<file path="config.mk">
export PLATFORM = asap7
export DESIGN_NAME = feature_stream_loader
export DESIGN_NICKNAME = d
export VERILOG_FILES = /design/src/rtl/feature_stream_loader.sv
export SDC_FILE = /design/constraint.sdc
export NUM_CORES = 1
export LEC_CHECK = 0
export ABC_CLOCK_PERIOD_IN_PS = 360
export BUFFER_PORTS_ARGS = -buffer_cell BUFx3_ASAP7_75t_R
export CELL_PAD_IN_SITES_DETAIL_PLACEMENT = 0
export CELL_PAD_IN_SITES_GLOBAL_PLACEMENT = 1
export CORE_ASPECT_RATIO = 0.75
export CORE_MARGIN = 1.5
export CORE_UTILIZATION = 42
export CORNER = WC
export DETAILED_ROUTE_END_ITERATION = 12
export PLACE_DENSITY = 0.8
export SYNTH_ARGS = -nofsm -noshare
export SYNTH_HDL_FRONTEND = slang
export SYNTH_SLANG_ARGS = --single-unit
</file>
<file path="constraint.sdc">
# times in ps, capacitances in fF
create_clock -name clk -period 360 [get_ports clk]
set_input_delay 18 -clock clk [delete_from_list [all_inputs] [get_ports clk]]
set_output_delay 18 -clock clk [all_outputs]
set_load 5 [all_outputs]
</file>
<file path="src/rtl/feature_stream_loader.sv">
// Serial-to-tile loader: gathers PRECISION-bit elements into NUM_FEATURES x N tiles
// and hands them downstream through a two-deep ping-pong buffer.
module feature_stream_loader #(
  parameter int PRECISION    = 8,
  parameter int NUM_FEATURES = 2,
  parameter int N            = 4
) (
  input  logic                                          clk,
  input  logic                                          rst,
  input  logic                                          ce,
  input  logic                                          s_valid,
  output logic                                          s_ready,
  input  logic [PRECISION-1:0]                          s_data,
  input  logic                                          s_last,
  output logic                                          out_valid,
  input  logic                                          out_ready,
  output logic [NUM_FEATURES-1:0][N-1:0][PRECISION-1:0] features,
  output logic                                          frame_err,
  output logic [1:0]                                    occupancy
);

  localparam int TOTAL = NUM_FEATURES * N;
  localparam int IW    = (TOTAL > 1) ? $clog2(TOTAL) : 1;
  localparam logic [IW-1:0] LAST_IDX = IW'(TOTAL - 1);

  // Handshakes: a transfer happens on a rising edge only when valid, ready and ce
  // are all 1; ready never depends combinationally on the opposite side's valid/ready.
  logic [1:0][TOTAL-1:0][PRECISION-1:0] tiles;
  logic                                 wp;
  logic                                 rp;
  logic [IW-1:0]                        idx;
  logic [1:0]                           cnt;
  logic                                 in_xfer;
  logic                                 out_xfer;
  logic                                 at_end;
  logic                                 commit;

  assign s_ready   = (cnt < 2'd2);
  assign out_valid = (cnt != 2'd0);
  assign occupancy = cnt;
  assign features  = tiles[rp];

  always_comb begin
    in_xfer  = s_valid & s_ready & ce;
    out_xfer = out_valid & out_ready & ce;
    at_end   = (idx == LAST_IDX);
    commit   = in_xfer & (at_end | s_last);
  end

  always_ff @(posedge clk) begin
    if (!rst) begin
      tiles     <= '0;
      wp        <= 1'b0;
      rp        <= 1'b0;
      idx       <= '0;
      cnt       <= 2'd0;
      frame_err <= 1'b0;
    end else begin
      if (in_xfer) begin
        // The first element of a tile wipes its buffer so short tiles never expose stale data.
        if (idx == '0) tiles[wp] <= '0;
        tiles[wp][idx] <= s_data;
        idx <= commit ? '0 : idx + IW'(1);
      end
      if (commit) begin
        wp <= ~wp;
        if (!(at_end && s_last)) frame_err <= 1'b1;
      end
      if (out_xfer) rp <= ~rp;
      if (commit && !out_xfer)      cnt <= cnt + 2'd1;
      else if (!commit && out_xfer) cnt <= cnt - 2'd1;
    end
  end

endmodule
</file>
== Word-level counts from Yosys, hierarchy flattened ==
Cells that the tools add are included.

* Bits in registers: 136
* Bits of input ports: 14
* Word-level logic and storage cells: 68

* Add/subtract/negate cells: 3
* Magnitude comparators: 6
* Equal/unequal tests: 1
* Muxes and demuxes: 15
* Bitwise gates (word level): 11
* Reductions and logical operators: 11

{| class="wikitable"
|+ Operator list
! cell !! count
|-
| 2-to-1 mux 128 bit || 3
|-
| 2-to-1 mux 64 bit || 4
|-
| AND 128 bit || 1
|-
| bitwise mux 128 bit || 1
|-
| demux 64 bit (select 1 bit) || 2
|-
| NOT 128 bit || 1
|-
| demux 8 bit (select 3 bit) || 1
|-
| 2-to-1 mux 8 bit || 1
|-
| AND 1 bit || 5
|-
| logical AND 1 bit || 5
|-
| < comparator 1 x 2 -> 1 bit, second input constant || 2
|-
| < comparator 3 x 4 -> 1 bit, second input constant || 1
|-
| 2-to-1 mux 2 bit || 2
|-
| nonzero test 2 bit || 2
|-
| adder 3 x 1 -> 3 bit, second input constant || 1
|-
| equality test 3 bit, second input constant || 1
|-
| greater-or-equal comparator 3 x 1 -> 1 bit, second input constant || 1
|-
| logical NOT 3 bit || 1
|-
| 2-to-1 mux 3 bit || 1
|-
| NOT 1 bit || 3
|-
| adder 2 x 1 -> 2 bit, second input constant || 1
|-
| logical NOT 1 bit || 2
|-
| < comparator 2 bit, second input constant || 1
|-
| AND reduction 2 bit || 1
|-
| 3 further kinds || 3
|}

== Longest topological paths before layout ==
* Word-level depth: 10
* Depth in mapped cells: 8

== Worst setup path before layout ==
No wires, ideal clock.

* Path kind: register -> register
* From: reg cnt[1] (netlist: occupancy[1])
* To: reg tiles[37] (netlist bit)
* Setup time: 26.8 ps
* Data arrival time: 389.9 ps
* Data required time: 333.2 ps
* Path slack: -56.7 ps
* Cell stages (with the launch flop): 8
* Clock period less this slack: 416.7 ps
* Cells stage by stage: DFFHQNx1 BUFx6f AND5x2 NAND2x2 BUFx12f NAND2x1 OA211x2 BUFx6f

* Cells in the longest elaborated chain, start to end: 3

{| class="wikitable"
|+ RTL lines
! item !! line !! source
|-
| start, declared || 32 || <nowiki>logic [1:0] cnt;</nowiki>
|-
| start signal, assigned || 70 || <nowiki>if (commit && !out_xfer) cnt <= cnt + 2'd1;</nowiki>
|-
| start signal, assigned || 71 || <nowiki>else if (!commit && out_xfer) cnt <= cnt - 2'd1;</nowiki>
|-
| < comparator 2 bit || 38 || <nowiki>assign s_ready = (cnt < 2'd2);</nowiki>
|-
| AND 1 bit (2 in a row) || 44 || <nowiki>in_xfer = s_valid & s_ready & ce;</nowiki>
|-
| end signal, assigned by index || 62 || <nowiki>tiles[wp][idx] <= s_data;</nowiki>
|-
| end, declared || 28 || <nowiki>logic [1:0][TOTAL-1:0][PRECISION-1:0] tiles;</nowiki>
|}

Every way passes these cells.
A chain may end at the register's enable or synchronous reset.

==> flow_metrics.tcl <==
set metrics [dict create \
    wl_per_cell_microns 2.30 \
    dp_hpwl_mm 1.35 \
    insertion_delay_ps 124 \
    synth_top_area_share_pct 39.8 \
    crit_buf_inv 3 \
    fin_cells 939 \
    path_delay_family "flip-flops" \
    netlist_instances 808 \
    grt_overflow 0 \
    post-place-ws_ps 7.14 \
    rsz0062_at_grt "yes" \
    relSlewSlack_pct 56.4 \
    pin_count 83 \
    crit_fanout 8 \
    postSynth.asyncResetShare_pct 0 \
    irDropWorstVdd_mv 3.12 \
    avgViaCountPerCell 7.36 \
    max_stage_delay_ps 128 \
    die-area_sq_um 339 \
    fmax_mhz 2250 \
    setup_viol 64 \
    tns_ps -4804 \
    synthFlopType "DFFHQNx1" \
    hold_path.class "primary input to flip-flop" \
    core_region_area_sq_um 230 \
    initial_core_util_pct 43.3 \
    ctsRootBufferMaster "BUFx4" \
    grt_util_m2_pct 18.9 \
    numCtsBuffers 17 \
    m4_usage_pct 2.92 \
    insertedDiodeCount 0 \
    slew_viol_final 0 \
    violations "setup timing" \
    grt_usage_pct 7.37 \
    grt_pass1_wl_mm 3.15 \
    cts_tree "done" \
    synth.area.top_cells "DFFHQNx1, NAND2x1, AO32x1" \
    nNetsFinal 844 \
    rows 48 \
    placed_area_sq_um 101 \
    drive_gt1_share_pct 45.2 \
    finalCritPeriodShare_pct 124 \
    yosysWarnings 1 \
    skew_ps 9.22 \
    synth.net_count 822 \
    ant_nets 0 \
    ys_types 27 \
    worstSetupPathType "flip-flop to primary output" \
    clk_pin_slew_ps 23 \
    yosysTopAreaCell "DFFHQNx1" \
    drtIter0Drc 198 \
    clkSinkCount 136 \
    crit_top_cell "BUFx12f" \
    clk_path_buf_depth 2 \
    grt_busiest_layer "M2" \
    finalHoldViolCount 0 \
    end_kind "primary output" \
    synth.most_common_cell "DFFHQNx1" \
    ctsHtreeMaxLevel 4 \
    fin_crit_ps 445 \
    crit_chain "BUFx12f > BUFx12f > NAND2x1 > OA21x2 > BUFx6f" \
    cap_viol_max_count 0 \
    final_util_pct 49.9 \
    first_global_vias 5938 \
    critPathLaunchType "flip-flop" \
    crit_arrival_ps 427 \
    fillers 1144 \
    synth_seq_cells 136 \
    ff_latch_area_sq_um 39.7 \
    syn_avg_cell_area_sq_um 0.123 \
    synth_area_sq_um 99.6 \
    finalPower_mw 0.849 \
    power.density_nw_per_um2 7400 \
    placed_cells 873 \
    crit_required_ps 342 \
    grt_max_degree 55 \
    finalWorstSetupSlack_ps -85.3 \
    synth-seq-area-share_pct 39.8 \
    wl_mm 2.16 \
    use_m3_pct 12.5 \
    fp.dieH_microns 16.3 \
    status "finished, violations left" \
    timing.hold.ws_ps 7.62 \
    p_leak_nw 1880 \
    multi_input_area_sq_um 43.6 \
    dr_total_vias 6911 \
    area_delta_synth_final_pct 15.3 \
    globalplace.congestion 0.542 \
    postLayoutCellArea_sq_um 115 \
    drc 0 \
    slowest_stage "DFFHQNx3" \
    portBuffers 82 \
    worst_pin_slew_ps 140 \
    drtPass1Iterations 4 \
    synth_common_cells "DFFHQNx1, INVx1, NAND2x1" \
    die_w_microns 20.8 \
]
-- timing repair --
action                     in CTS  in global routing
gates resized for setup        20                140
cloned                          1                  5
setup endpoints to repair      64                129
setup buffers                   0                  2
hold buffers                   25                  1
pin swaps                       0                  3
hold endpoints to repair      136                  1
-- sequential cells by signal (all words and copies together), names as in the netlist --
| register | count |
|---|---|
| frame_err | 1 |
| idx | 3 |
| occupancy | 2 |
| rp | 1 |
| tiles | 128 |
| wp | 1 |
-- where the power goes --
part | switching, mW | internal [mW]
combinational | 0.0538 | 0.0482
clock | 0.143 | 0.238
sequential | 0.00394 | 0.360
total | 0.201 | 0.646
-- final timing paths --
path	from	to	depth (start not counted)	slack [ps]
setup / recovery	rp	features[62]	5	-85
hold / removal	s_data[1]	tiles[97]	4	8
setup reg to reg	idx[0]	tiles[119]	5	9
hold reg to reg	tiles[93]	tiles[93]	2	103
-- area by class of cell --
class | count | area share, %
tap | 96 | 2.44
clock inverter | 6 | 0.482
timing repair buffer | 143 | 15.5
multi-input combinational | 412 | 37.9
inverter | 120 | 4.58
sequential | 136 | 34.6
clock buffer | 26 | 4.48
-- metal layers --
layer,wire [microns],vias to the layer above
M5,47,0
M3,921,428
M6,0,0
M1,-,2659
M4,263,61
M7,0,-
M2,922,3763
-- logic make-up (layout without fill, tap and decap cells) --
family	count (synthesis)	count (layout)	share of synthesized area, %
AOI/OAI and AO/OA	225	225	25.0
xor gates and xnor gates	3	3	0.483
buffers and inverters	260	295	17.7
DFF	136	136	39.8
and+or+nand+nor	184	184	17.0
-- worst reg2reg max path, stage delays in order (launching register included) --
cell and delay (ps):
DFFHQNx1 89, BUFx6f 40, INVx1 22, OR3x1 74
AO21x2 68, AO32x1 49
-- cell usage in the layout, fill, tap and decap left out, types with 24 or more instances in the layout --
cell / instances
DFFHQNx1: 135
BUFx6f: 62
OA21x2: 73
AO22x1: 24
AND2x2: 57
AO32x1: 64
OA211x2: 33
NAND2x1: 87
BUFx3: 25
INVx1: 119
BUFx2: 38
(Power assumes the default switching activity.)
